$ cat config.mk
export PLATFORM = asap7
export DESIGN_NAME = rf_bank_arbiter
export DESIGN_NICKNAME = d
export VERILOG_FILES = /design/src/rtl/gpgpu_rf_pkg.sv /design/src/rtl/rr_arbiter.sv /design/src/rtl/rf_bank_arbiter.sv
export SDC_FILE = /design/constraint.sdc
export NUM_CORES = 1
export LEC_CHECK = 0
export BUFFER_PORTS_ARGS = -buffer_cell BUFx2_ASAP7_75t_R
export CAP_MARGIN = 0
export CORE_UTILIZATION = 34
export CORNER = TC
export CTS_CLUSTER_SIZE = 14
export DETAILED_ROUTE_END_ITERATION = 8
export PLACE_DENSITY_LB_ADDON = 0.1
export SLEW_MARGIN = 10
export SYNTH_ARGS = -nofsm -noshare
export SYNTH_HDL_FRONTEND = slang
export SYNTH_SLANG_ARGS = --single-unit
export TNS_END_PERCENT = 5
$ cat constraint.sdc
# times in ps, capacitances in fF
create_clock -name clk -period 645 [get_ports clk]
set_clock_uncertainty 15 [all_clocks]
set_input_delay 32.25 -clock clk [delete_from_list [all_inputs] [get_ports clk]]
set_output_delay 32.25 -clock clk [all_outputs]
set_load 0.5 [all_outputs]
$ cat src/rtl/gpgpu_rf_pkg.sv
// Shared constants and helpers for the operand register-file bank arbiter.
// Slot IDs are {OCID[1:0], src_sel}; bank IDs select one of the RF banks.
package gpgpu_rf_pkg;

    localparam int NUM_BANK = 4;
    localparam int NUM_REQ  = 8;
    localparam int ROW_W    = 3;
    localparam int DATA_W   = 256;
    localparam int SLOT_W   = 3;
    localparam int BANK_W   = 2;
    localparam int CNT_W    = 16;

    localparam logic [CNT_W-1:0] CNT_MAX = 16'hFFFF;

    // One-hot bank select used for the write-enable vector.
    function automatic logic [NUM_BANK-1:0] bank_onehot(input logic [BANK_W-1:0] bank);
        logic [NUM_BANK-1:0] oh;
        oh       = {NUM_BANK{1'b0}};
        oh[bank] = 1'b1;
        return oh;
    endfunction

endpackage

$ cat src/rtl/rr_arbiter.sv
// 8-way round-robin arbiter for one RF bank. The search starts at the
// registered pointer, which moves just past the most recent winner.
module rr_arbiter
    import gpgpu_rf_pkg::*;
(
    input  logic               clk,
    input  logic               rst,
    input  logic [NUM_REQ-1:0] req_i,
    input  logic               en_i,
    output logic [NUM_REQ-1:0] gnt_o,
    output logic [SLOT_W-1:0]  idx_o,
    output logic               valid_o
);

    logic [SLOT_W-1:0] ptr_q;
    logic [SLOT_W-1:0] ptr_d;
    logic [SLOT_W-1:0] cand_s;

    // Winner search: walking offsets downward leaves the closest requester to ptr as the winner.
    always_comb begin
        gnt_o   = {NUM_REQ{1'b0}};
        idx_o   = {SLOT_W{1'b0}};
        valid_o = 1'b0;
        ptr_d   = ptr_q;
        cand_s  = {SLOT_W{1'b0}};
        if (en_i) begin
            for (int off = NUM_REQ - 1; off >= 0; off--) begin
                cand_s = ptr_q + SLOT_W'(off);
                if (req_i[cand_s]) begin
                    idx_o   = cand_s;
                    valid_o = 1'b1;
                end else begin
                    idx_o   = idx_o;
                end
            end
            if (valid_o) begin
                gnt_o[idx_o] = 1'b1;
                ptr_d        = idx_o + 3'd1;
            end else begin
                ptr_d = ptr_q;
            end
        end else begin
            ptr_d = ptr_q;
        end
    end

    // Round-robin pointer register.
    always_ff @(posedge clk or negedge rst) begin
        if (!rst) begin
            ptr_q <= {SLOT_W{1'b0}};
        end else begin
            ptr_q <= ptr_d;
        end
    end

endmodule

$ cat src/rtl/rf_bank_arbiter.sv
// Read/write port arbiter for the banked operand register file: per-bank
// round-robin read grants, writeback priority, and slot tags aligned to RF data.
module rf_bank_arbiter
    import gpgpu_rf_pkg::*;
(
    input  logic                       clk,
    input  logic                       rst,
    input  logic [NUM_REQ-1:0]         req_valid,
    input  logic [BANK_W*NUM_REQ-1:0]  req_bank,
    input  logic [ROW_W*NUM_REQ-1:0]   req_row,
    output logic [NUM_REQ-1:0]         req_grant,
    input  logic                       wr_valid,
    input  logic [BANK_W-1:0]          wr_bank,
    input  logic [ROW_W-1:0]           wr_row,
    input  logic [DATA_W-1:0]          wr_data,
    output logic [NUM_BANK-1:0]        bank_rd_en,
    output logic [ROW_W*NUM_BANK-1:0]  bank_rd_row,
    output logic [NUM_BANK-1:0]        bank_wr_en,
    output logic [ROW_W-1:0]           bank_wr_row,
    output logic [DATA_W-1:0]          bank_wr_data,
    output logic [NUM_BANK-1:0]        rsp_valid,
    output logic [SLOT_W*NUM_BANK-1:0] rsp_tag,
    output logic [CNT_W-1:0]           conflict_cnt
);

    logic [NUM_REQ-1:0]         cand_s [NUM_BANK];
    logic [NUM_REQ-1:0]         gnt_s  [NUM_BANK];
    logic [SLOT_W-1:0]          gidx_s [NUM_BANK];
    logic [NUM_BANK-1:0]        en_s;
    logic [NUM_BANK-1:0]        gvalid_s;
    logic [NUM_REQ-1:0]         grant_any_s;
    logic                       conflict_s;
    logic [ROW_W*NUM_BANK-1:0]  rd_row_d;
    logic [SLOT_W*NUM_BANK-1:0] tag_d;
    logic [NUM_BANK-1:0]        wr_en_d;
    logic [CNT_W-1:0]           cnt_d;

    logic [NUM_BANK-1:0]        rd_en_q;
    logic [ROW_W*NUM_BANK-1:0]  rd_row_q;
    logic [SLOT_W*NUM_BANK-1:0] tag1_q;
    logic [NUM_BANK-1:0]        wr_en_q;
    logic [ROW_W-1:0]           wr_row_q;
    logic [DATA_W-1:0]          wr_data_q;
    logic [NUM_BANK-1:0]        rsp_valid_q;
    logic [SLOT_W*NUM_BANK-1:0] rsp_tag_q;
    logic [CNT_W-1:0]           cnt_q;

    // Candidate decode per bank; a writeback to a bank blocks its read grant.
    always_comb begin
        for (int b = 0; b < NUM_BANK; b++) begin
            en_s[b] = !(wr_valid && (wr_bank == BANK_W'(b)));
            for (int i = 0; i < NUM_REQ; i++) begin
                cand_s[b][i] = req_valid[i] && (req_bank[BANK_W*i +: BANK_W] == BANK_W'(b));
            end
        end
    end

    for (genvar gb = 0; gb < NUM_BANK; gb++) begin : g_bank
        rr_arbiter u_rr (
            .clk     (clk),
            .rst     (rst),
            .req_i   (cand_s[gb]),
            .en_i    (en_s[gb]),
            .gnt_o   (gnt_s[gb]),
            .idx_o   (gidx_s[gb]),
            .valid_o (gvalid_s[gb])
        );
    end

    // Merge bank grants into the slot view and pick the granted row/tag per bank.
    always_comb begin
        grant_any_s = {NUM_REQ{1'b0}};
        rd_row_d    = {(ROW_W*NUM_BANK){1'b0}};
        tag_d       = {(SLOT_W*NUM_BANK){1'b0}};
        for (int b = 0; b < NUM_BANK; b++) begin
            grant_any_s = grant_any_s | gnt_s[b];
            tag_d[SLOT_W*b +: SLOT_W] = gidx_s[b];
            if (gvalid_s[b]) begin
                rd_row_d[ROW_W*b +: ROW_W] = req_row[ROW_W*gidx_s[b] +: ROW_W];
            end else begin
                rd_row_d[ROW_W*b +: ROW_W] = {ROW_W{1'b0}};
            end
        end
    end

    assign req_grant  = rst ? grant_any_s : {NUM_REQ{1'b0}};
    assign conflict_s = |(req_valid & ~req_grant);

    // Write-enable decode and saturating conflict counter next state.
    always_comb begin
        wr_en_d = {NUM_BANK{1'b0}};
        cnt_d   = cnt_q;
        if (wr_valid) begin
            wr_en_d = bank_onehot(wr_bank);
        end else begin
            wr_en_d = {NUM_BANK{1'b0}};
        end
        if (conflict_s && (cnt_q != CNT_MAX)) begin
            cnt_d = cnt_q + 16'd1;
        end else begin
            cnt_d = cnt_q;
        end
    end

    // Stage 1: bank command registers (read and write issue).
    always_ff @(posedge clk or negedge rst) begin
        if (!rst) begin
            rd_en_q   <= {NUM_BANK{1'b0}};
            rd_row_q  <= {(ROW_W*NUM_BANK){1'b0}};
            tag1_q    <= {(SLOT_W*NUM_BANK){1'b0}};
            wr_en_q   <= {NUM_BANK{1'b0}};
            wr_row_q  <= {ROW_W{1'b0}};
            wr_data_q <= {DATA_W{1'b0}};
        end else begin
            rd_en_q  <= gvalid_s;
            rd_row_q <= rd_row_d;
            tag1_q   <= tag_d;
            wr_en_q  <= wr_en_d;
            if (wr_valid) begin
                wr_row_q  <= wr_row;
                wr_data_q <= wr_data;
            end else begin
                wr_row_q  <= wr_row_q;
                wr_data_q <= wr_data_q;
            end
        end
    end

    // Stage 2: tags delayed to line up with the one-cycle RF read data.
    always_ff @(posedge clk or negedge rst) begin
        if (!rst) begin
            rsp_valid_q <= {NUM_BANK{1'b0}};
            rsp_tag_q   <= {(SLOT_W*NUM_BANK){1'b0}};
        end else begin
            rsp_valid_q <= rd_en_q;
            rsp_tag_q   <= tag1_q;
        end
    end

    // Conflict counter register.
    always_ff @(posedge clk or negedge rst) begin
        if (!rst) begin
            cnt_q <= {CNT_W{1'b0}};
        end else begin
            cnt_q <= cnt_d;
        end
    end

    assign bank_rd_en   = rd_en_q;
    assign bank_rd_row  = rd_row_q;
    assign bank_wr_en   = wr_en_q;
    assign bank_wr_row  = wr_row_q;
    assign bank_wr_data = wr_data_q;
    assign rsp_valid    = rsp_valid_q;
    assign rsp_tag      = rsp_tag_q;
    assign conflict_cnt = cnt_q;

endmodule

# == Word level (Yosys, flattened, before mapping) ==
# Cells that the tools add are included.
# totals
output_inout_bits,319
in_bits,312
register_bits,335
# op_classes
addsub,33
n_eq_ne,28
shift,4
muxes,168
bitwise,9
mul,4
reduce_logical,56
order_cmp,42
# op_table
operator,n
"less-than comparator 3 x 4 -> 1 bit, second input constant",36
2-to-1 mux 3 bit,44
binary-select mux 1 bit (select 3 bit),32
variable part select 24 x 6 -> 3 bit,4
2-to-1 mux 1 bit,77
2-to-1 mux 8 bit,9
"adder 3 bit, second input constant",16
logical AND 1 bit,42
"== test 2 bit, second input constant",18
"adder 3 x 1 -> 3 bit, second input constant",8
"adder 3 x 2 -> 3 bit, second input constant",8
bitwise OR 8 bit,3
"multiplier 2 x 3 -> 5 bit, first input constant",4
"== test 2 x 1 -> 1 bit, second input constant",9
logical NOT 2 bit,9
"adder 16 x 1 -> 16 bit, second input constant",1
"!= test 16 bit, second input constant",1
demux 1 bit (select 3 bit),4
">= comparator 3 x 1 -> 1 bit, second input constant",4
bitwise AND 8 bit,1
inverter 8 bit,1
AND reduction 2 bit,4
OR reduction 8 bit,1
2-to-1 mux 4 bit,1
other kinds (4),7

# == Longest topological paths before layout ==
# Gate-level depths: netlist of the first run.
# depth
ltp_word,27
ltp_mapped,20
mapped_depth_nobuf,15

# == By module ==
# A second synthesis of the first run with hierarchy kept.
# unflattened
cells_unflattened,2171
hier_area_um2,284.033
# modules_own_cells
mod,cells_per_inst,area_per_inst_um2,instances
rf_bank_arbiter,1532,213.728,1
rr_arbiter at g_bank[0].u_rr ...,157,17.044,3
rr_arbiter at g_bank[3].u_rr,168,19.173,1

# == Least setup slack after synthesis of the first run ==
# No wires, ideal clock.
# synth_path
path_type,reg2reg
startpoint,register g_bank[2].u_rr.ptr_q[0]
endpoint,register cnt_q[2] (netlist: conflict_cnt[2])
slack_ps,26.2
t_arrival_ps,575.2
stages_incl_launch_ff,20
setup_ps,28.6
period_less_slack_ps,618.8
required_ps,601.4
path_cell_list,DFFASRHQNx1 > BUFx6f > BUFx12f > AO32x1 > BUFx6f > OA22x2 > OA211x2 > OR3x1 > AO21x1 > OA211x2 > BUFx6f > OR3x2 > OR3x1 > AND4x1 > OR5x1 > OR5x1 > BUFx6f > BUFx12f > AND3x2 > XNOR2x1
# synth_between
elab_chain_cells,25
elab_cells_between_ends,55
cone_classes,7 x add/sub; 2 x order compare; 39 x mux; 4 x bitwise; 3 x reduce/logical
# synth_rtl
element,line,text
start: declaration,rr_arbiter.sv:15,logic [SLOT_W-1:0] ptr_q;
start signal: assignment,rr_arbiter.sv:50,ptr_q <= {SLOT_W{1'b0}};
start signal: assignment,rr_arbiter.sv:52,ptr_q <= ptr_d;
adder 3 bit,rr_arbiter.sv:28,cand_s = ptr_q + SLOT_W'(off);
binary-select mux 1 bit (select 3 bit),rr_arbiter.sv:29,if (req_i[cand_s]) begin
2-to-1 mux 1 bit (implied by the code),rr_arbiter.sv:29,
2-to-1 mux 3 bit (8 in series),rr_arbiter.sv:29,
2-to-1 mux 3 bit,rr_arbiter.sv:26,if (en_i) begin
less-than comparator 3 x 4 -> 1 bit (implied by the code) or >= comparator 3 x 1 -> 1 bit (tied branches),rr_arbiter.sv:37,gnt_o[idx_o] = 1'b1;
logical AND 1 bit (implied by the code),rr_arbiter.sv:37,
2-to-1 mux 1 bit (implied by the code),rr_arbiter.sv:37,
demux 1 bit (select 3 bit),rr_arbiter.sv:37,
2-to-1 mux 8 bit *,rr_arbiter.sv:36,if (valid_o) begin
2-to-1 mux 8 bit *,rr_arbiter.sv:26,
bitwise OR 8 bit * (2 in series),rf_bank_arbiter.sv:76,grant_any_s = grant_any_s | gnt_s[b];
2-to-1 mux 8 bit *,rf_bank_arbiter.sv:86,assign req_grant = rst ? grant_any_s : {NUM_REQ{1'b0}};
inverter 8 bit *,rf_bank_arbiter.sv:87,assign conflict_s = |(req_valid & ~req_grant);
bitwise AND 8 bit *,rf_bank_arbiter.sv:87,
OR reduction 8 bit *,rf_bank_arbiter.sv:87,
logical AND 1 bit *,rf_bank_arbiter.sv:98,if (conflict_s && (cnt_q != CNT_MAX)) begin
end signal: assignment,rf_bank_arbiter.sv:143,cnt_q <= {CNT_W{1'b0}};
end signal: assignment,rf_bank_arbiter.sv:145,cnt_q <= cnt_d;
end: declaration,rf_bank_arbiter.sv:46,logic [CNT_W-1:0] cnt_q;
# Every way passes the cells marked *; elsewhere a longest branch is shown, timed or not. The select of a mux whose other input is x is not followed.
# A chain may end at the register's enable or synchronous reset.

# == Worst setup path in the final report of the first run ==
# layout_path
startpoint,register g_bank[2].u_rr.ptr_q[0]
endpoint,register cnt_q[1] (netlist: conflict_cnt[1])
# Same word-level chain as after synthesis.

==> results of run 1 <==
synthesized netlist by cell type, types with 5 or more instances:
cell type and count:
OR5x1 5, AO31x2 8, XNOR2x2 27, AO22x1 9
AO32x1 16, BUFx3 11, AND2x2 334, OA33x2 12
BUFx2 96, NOR2x1 35, OA22x2 5, INVx2 5
NAND2x1 66, AO211x2 10, NAND3x1 7, OA211x2 58
XNOR2x1 13, AND3x2 6, AO21x1 333, OAI21x1 21
OR4x1 32, AO33x2 5, INVx1 411, AND4x2 5
OA21x2 40, AND3x1 52, BUFx6f 15, DFFASRHQNx1 335
AOI211x1 19, AOI21x1 24, AND4x1 56, OA31x2 6
OR2x2 38, AOI22x1 17, OR3x1 78, XOR2x2 5
AO221x1 14, NOR3x1 12
routing by layer:
layer / up-vias / routed length (um)
M1: 11177 / -
M2: 15942 / 3530
M3: 2192 / 5120
M4: 511 / 1290
M5: 0 / 601
M6: 0 / 0
M7: - / 0
stage by stage:
| step | setup TNS [ps] | cell area, um^2 | power, mW | hold slack, ps | setup WS [ps] |
|---|---|---|---|---|---|
| after global placement | 0 | 362 | 3.70 | 24.8 | 16.9 |
| after detailed placement | 0 | 362 | 3.71 | 24.9 | 13.4 |
| after global routing | -99.9 | 453 | 4.70 | -0.0967 | -10.1 |
| after floorplan | 0 | 312 | 3.12 | -3.91 | 26.2 |
| after CTS | 0 | 423 | 4.34 | -58.3 | 0.577 |
| final | 0 | 453 | 4.54 | 3.43 | 3.57 |
worst max-delay path, cell delays in order, from the launching register on:
cell	delay [ps]
DFFASRHQNx1	81
BUFx6f	33
NOR2x1	10
AO32x1	37
BUFx3	29
OA22x2	28
NAND3x1	14
OR3x1	28
OA211x2	35
OR3x1	34
AO21x2	37
OR4x1	46
AND4x1	21
OR5x1	41
OR5x1	50
BUFx6f	31
AND3x2	25
XNOR2x1	12
power by group through the flow:
stage | clock network (mW) | registers, mW | logic [mW]
after global routing | 0.559 | 0.723 | 3.42
after floorplan | 0 | 0.716 | 2.40
after CTS | 0.538 | 0.717 | 3.09
final | 0.529 | 0.718 | 3.29
after detailed placement | 0 | 0.727 | 2.98
after global placement | 0 | 0.725 | 2.97
worst paths after layout:
| path | slack [ps] | end | cells past startpoint |
|---|---|---|---|
| worst max-delay path | 4 | conflict_cnt[1] | 17 |
| worst min-delay path | 3 | bank_rd_row[11] | 6 |
| worst max register to register | 4 | conflict_cnt[1] | 17 |
| worst min register to register | 23 | rsp_tag[10] | 1 |
| max in group asynchronous | 393 | bank_wr_data[116] | 7 |
| min in group asynchronous | 13 | bank_wr_data[154] | 5 |
registers in the layout, indices dropped and copies added (netlist names):
name,flops
bank_wr_data,256
conflict_cnt,16
bank_rd_row,12
g_bank.u_rr.ptr_q,12
rsp_tag,12
tag1_q,12
bank_rd_en,4
bank_wr_en,4
rsp_valid,4
bank_wr_row,3
repair_timing:
item                       CTS  global route
hold buffers               699           382
setup buffers                3            11
hold endpoints to repair   330           105
cloned                       0             4
setup endpoints to repair    3            21
resized for setup            6            20
pin swaps                    1            11
layout make-up:
type	count	area, um^2	share of cell area, %
Multi-Input combinational cell	1382	141	31.1
Timing Repair Buffer	1802	135	29.7
Sequential cell	335	127	28.0
Inverter	417	18.5	4.08
Tie cell	335	14.7	3.23
Clock buffer	28	8.54	1.88
Tap cell	273	7.96	1.76
Clock inverter	3	0.948	0.209
cell families (layout without fill, tap and decap cells):
kind of cell | Yosys count | count (layout) | share of synthesized area (%)
xor+xnor | 45 | 45 | 2.49
flops | 335 | 335 | 42.7
buf+inv | 543 | 2250 | 9.84
compound gates | 603 | 603 | 22.2
simple gates | 734 | 734 | 22.8
other cells | 1 | 335 | 0.0147
==> impl_results.md, run 1 <==
- # rows: 109
- Worst setup path start: g_bank[2].u_rr.ptr_q[0]
- Largest net degree at the start of global routing: between 100 and 150
- Commonest non-fill, non-tap cell in the layout: BUFx2
- First drt pass iteration count: 4
- Clk root buf: BUFx8
- Critical setup path kind: reg -> reg
- Sink Count: 335
- Primary FF master, synth: DFFASRHQNx1
- Setup-failing EPs final: 0
- Measured slew at the worst slew-check pin: between 200 and 250 ps
- Core footprint: between 800 and 900 um^2
- Normalized max-slew margin: between 20% and 30%
- Total number of vias: between 20,000 and 30,000
- Hold Crit Start: req_row[23]
- Fmax: approximately 1600 MHz
- M4 Track Usage GR: under 10%
- Most used routing layer: M2
- Layout cell share with drive strength beyond 1: a little under three fifths
- Syn Area/Cell: 0.131 um^2
- M3 Usage GRT: 24.4%
- Leak: 338 nW
- Final core area utilization: a little over half
- Global routing usage on M2: between 20% and 30%
- Switching pwr: between 1.5 and 2 mW
- Vias in the first global route: ~26,000
- Sw Ratio: between 40% and 50%
- Via density: roughly 6.5
- HP Class: in -> reg
- Worst EP required: around 700 ps
- Worst skew pair latency: roughly 100 ps
- Drt drc: 0
- CP arrival: 701 ps
- Maximum VDD drop: 0.00642 V
- IO Port Bufs: 630
- Post-Syn Instances: roughly 2,300
- H-tree depth: 1
- Hold Vio Cnt, Final: 0
- Slew Viols, Final: 0
- Num CTS Buffers: 28
- Placed cells: 3,443
- Max-Cap Viols: 0
- Clock slew at reported path FFs: 15 ps
- Commonest cells after routing, fill and taps aside: BUFx2 (1,711), INVx1 (407), DFFASRHQNx1 (335), TIEHIx1 (335), AND2x2 (333)
- Synth area leaders: DFFASRHQNx1 (43%), AND2x2 (9.8%), AO21x1 (9.8%), INVx1 (6.0%), BUFx2 (2.4%)
- Yosys cell types: 49
- Synth-to-Final Area Change: 52.6%
- Power share of the combinational group: between 70% and 80%
- Worst-path maximum fanout: 16
- Post-layout nets: approximately 4,600
- Sequential cell area fraction in the yosys report: around 43%
- Fillers: 4,674
- Yosys warns: 1
- Cell internal pwr: between 2 and 3 mW
- Yosys reg bits: 335
- Aggregate global-route resource usage: approximately an eighth
- Global-route wire length before repair: approximately 15 mm
- CP endpoint kind: flip-flop
- CP startpoint kind: flip-flop
- N_diodes: 0
- GRT Residual Overflow: 0
- TritonCTS clock tree: done
- Clock share of power: between 10% and 20%
- Die extent in x: about 32 um
- RePlAce Congestion: just over 0.6
- Drt total wl: ~11 mm
- Initial core utilization: between 30% and 40%
- Status: finished, final reports clean
- Ports: 631
- Initial drt markers: between 500 and 600
- Chip Height: roughly 32 um
- Wire length per cell: about 2.3 um
- Fin crit period: around 640 ps
- Pwr dens: about 10,000 nW/um^2
- Tcrit/Tclk final: approximately 99%
- RSZ-0062 raised after global routing: true
- Final ANT Viol Nets: 0
- Post-synth ARST share: 100%
- R2r startpoint: g_bank[2].u_rr.ptr_q[0]
- Die ar.: roughly 1000 um^2
- Synthesized cell area: approximately 300 um^2
- Sequential power share: about 16%
- Yosys top cell by area: DFFASRHQNx1
- Synth top area share: a little over two fifths
- HPWL after DPL: about 7.6 mm
- CTS max path bufs: 3
- Layout Cells excl Fill: around 4,600
Note: power is estimated with default switching activity, not from simulation.
==> run 2, diff against run 1 <==
- CTS_CLUSTER_DIAMETER: default -> 15
- SYNTH_HIERARCHICAL: default -> 1
- SYNTH_MINIMUM_KEEP_SIZE: default -> 0
==> impl_results.md, run 2 <==
- Max stage delay on crit path: roughly 83 ps
- Drt drc: 0
- CP arrival: roughly 700 ps
- Synthesized cell area: 284 um^2
- Maximum VDD drop: 0.00432 V
- Hold Crit Start: wr_data[140]
- Commonest cells after routing, fill and taps aside: BUFx2 (1,528), INVx1 (428), DFFASRHQNx1 (335), TIEHIx1 (335), AND2x2 (332)
- Die extent in x: between 30 and 40 um
- Chip Height: around 31 um
- Top cells by count, synth: INVx1 (429), DFFASRHQNx1 (335), AND2x2 (333)
- Layout cell share with drive strength beyond 1: between 50% and 60%
- Worst-path maximum fanout: 7
- Most common cell in the synthesized netlist: INVx1
- GRT Residual Overflow: 0
- Die ar.: 955 um^2
- RSZ-0062 raised after global routing: false
- Clk root buf: BUFx8
- Pwr dens: ~9500 nW/um^2
- Largest net degree at the start of global routing: around 190
- Core footprint: between 800 and 900 um^2
- Drt total wl: between 9 and 10 mm
- Setup-failing EPs final: 0
- Yosys reg bits: 335
- TritonCTS clock tree: done
- H-tree depth: 1
- Worst EP required: slightly above 700 ps
- Initial core utilization: between 30 and 40%
- R2r startpoint: g_bank[3].u_rr/ptr_q[1]
- Hold Vio Cnt, Final: 0
- Critical setup path kind: reg -> reg
- RePlAce Congestion: around 0.59
- WHS Endpoint: bank_wr_data[140]
- Syn Area/Cell: 0.131 um^2
- Post-layout nets: between 4,000 and 5,000
- Max-Cap Viols: 0
- Synth top area share: 44.7%
- Cell chain of the critical path: BUFx10 > OR2x6 > XNOR2x1 > OR3x1 > AND2x4 > AND4x1 > OR4x1 > OA31x2 > BUFx6f > AND4x2 > OR4x1 > AO21x1 > AND4x2 > AO21x2 > OR5x1 > XNOR2x2
- Total number of vias: around 27,000
- HPWL after DPL: roughly 7 mm
- Yosys top cell by area: DFFASRHQNx1
- N_diodes: 0
- TNS Setup: 0 ps
- Commonest non-fill, non-tap cell in the layout: BUFx2
- Sink Count: roughly 340
- Post-synth ARST share: 100%
- Wire length per cell: roughly 2.3 um
- Vias in the first global route: 24,022
- CP endpoint kind: flip-flop
- Synth-to-Final Area Change: 49.5%
- Measured slew at the worst slew-check pin: 424 ps
- Fin crit period: around 630 ps
- Sequential cell area fraction in the yosys report: around 45%
- First drt pass iteration count: 5
- Ports: 631
- Num CTS Buffers: 28
- Slew Viols, Final: roughly 110
- Worst skew pair latency: about 100 ps
- HP Class: in -> reg
- Fmax: approximately 1600 MHz
- Tcrit/Tclk final: 98.2%
- Clock slew at reported path FFs: roughly 18 ps
- IO Port Bufs: between 600 and 700
- Fillers: ~4,500
- CP startpoint kind: flip-flop
- Status: finished, violations left
- Global-route wire length before repair: 13.8 mm
- Primary FF master, synth: DFFASRHQNx1
- Largest register FFs: 256
- CP max-delay cell: DFFASRHQNx1
- CTS max path bufs: 3
- Synth area leaders: DFFASRHQNx1 (45%), AND2x2 (10%), AO21x1 (9.9%), INVx1 (6.6%), OA211x2 (4.9%)
- Normalized max-slew margin: -32.4%
- Final Cell Area: between 400 and 500 um^2
- Yosys cell types: 48
- Via density: ~6.4
- Initial drt markers: 544
- Aggregate global-route resource usage: 11.4%
- Failing checks: max-slew violations
- Post-Syn Instances: 2,171
- Area post-placement: between 300 and 400 um^2
- Flop2flop setup slack: 12 ps
- # rows: 106
- R2R depth: 16
- Worst Hold Depth: 6
- Yosys warns: 36
- RR Endpoint: conflict_cnt[7]
- Final ANT Viol Nets: 0
- Leak: around 310 nW
-- run 2: cell families (layout without fill, tap and decap cells) --
family | count (synthesis) | in the layout | share of synthesized area (%)
flip-flops | 335 | 335 | 44.7
AND/OR/NAND/NOR | 662 | 662 | 21.2
XOR/XNOR | 39 | 39 | 2.25
buffers and inverters | 543 | 2051 | 10.1
other | 5 | 335 | 0.0770
AO/OA/AOI/OAI | 587 | 588 | 21.7
-- run 2: metal layers --
layer | routed length [um] | global-route usage (%) | share of wire [%] | vias to the layer above
M1 | - | - | - | 10300
M2 | 3280 | 24.1 | 34 | 14733
M3 | 4670 | 23.3 | 48 | 1847
M4 | 1240 | 5.15 | 13 | 429
M5 | 477 | 3.43 | 4.9 | 2
M6 | 0 | 0 | 0 | 2
M7 | 6 | 0.0637 | 0.062 | -
-- run 2: what timing repair did --
item / 4_1_cts / 5_1_grt
setup buffers: 0 / 9
gates resized for setup: 0 / 28
setup endpoints to repair: 0 / 11
hold buffers: 673 / 226
endpoints found under the hold margin: 480 / 91
-- run 2: area by class of cell --
| class | count | area [um^2] | area share (%) |
|---|---|---|---|
| clock buffers | 29 | 8.86 | 2.09 |
| clock inverters | 2 | 0.452 | 0.106 |
| inverters | 437 | 19.4 | 4.56 |
| multi-input cells | 1289 | 129 | 30.3 |
| flip-flops and latches | 335 | 127 | 29.9 |
| well taps | 266 | 7.76 | 1.83 |
| tie cells | 335 | 14.7 | 3.45 |
| repair buffers | 1583 | 118 | 27.7 |
-- run 2: per-stage QoR --
| stage | hold slack [ps] | power, mW | worst slack, ps | util (%) | cells |
|---|---|---|---|---|---|
| 6_report | 3.38 | 4.04 | 11.9 | 51.5 | 4276 |
| 5_1_grt | 0.588 | 4.20 | 0.383 | 51.5 | 4276 |
| 4_1_cts | -48.3 | 3.93 | 2.75 | 49.2 | 4036 |
| 3_5_place_dp | 18.5 | 3.32 | 9.59 | 42.1 | 3332 |
| 3_3_place_gp | 18.6 | 3.31 | 12.3 | 42.1 | 3332 |
| 2_1_floorplan | -3.91 | 2.90 | 43.3 | - | 2501 |
-- run 2: critical path, delay by kind of cell (launching register included) --
kind / cells / cell delay (ps)
flops: 1 / 83
xor+xnor: 2 / 55
simple gates: 9 / 290
buf+inv: 2 / 65
compound gates: 3 / 96
-- run 2: power breakdown --
part | internal (mW) | switching [mW]
Combinational | 1.41 | 1.39
Sequential | 0.667 | 0.0440
Clock | 0.293 | 0.235
-- run 2: worst max path at each step --
stage               slack (ps)  depth (start not counted)               to               startpoint
finish                      12                         16  conflict_cnt[7]  g_bank[3].u_rr/ptr_q[1]
CTS                          3                         16  conflict_cnt[7]  g_bank[2].u_rr/ptr_q[1]
global route               0.4                         16  conflict_cnt[7]  g_bank[3].u_rr/ptr_q[1]
global placement            12                         16  conflict_cnt[7]  g_bank[2].u_rr/ptr_q[1]
detailed placement          10                         16  conflict_cnt[7]  g_bank[2].u_rr/ptr_q[1]
floorplan                   43                         18  conflict_cnt[5]  g_bank[2].u_rr/ptr_q[1]
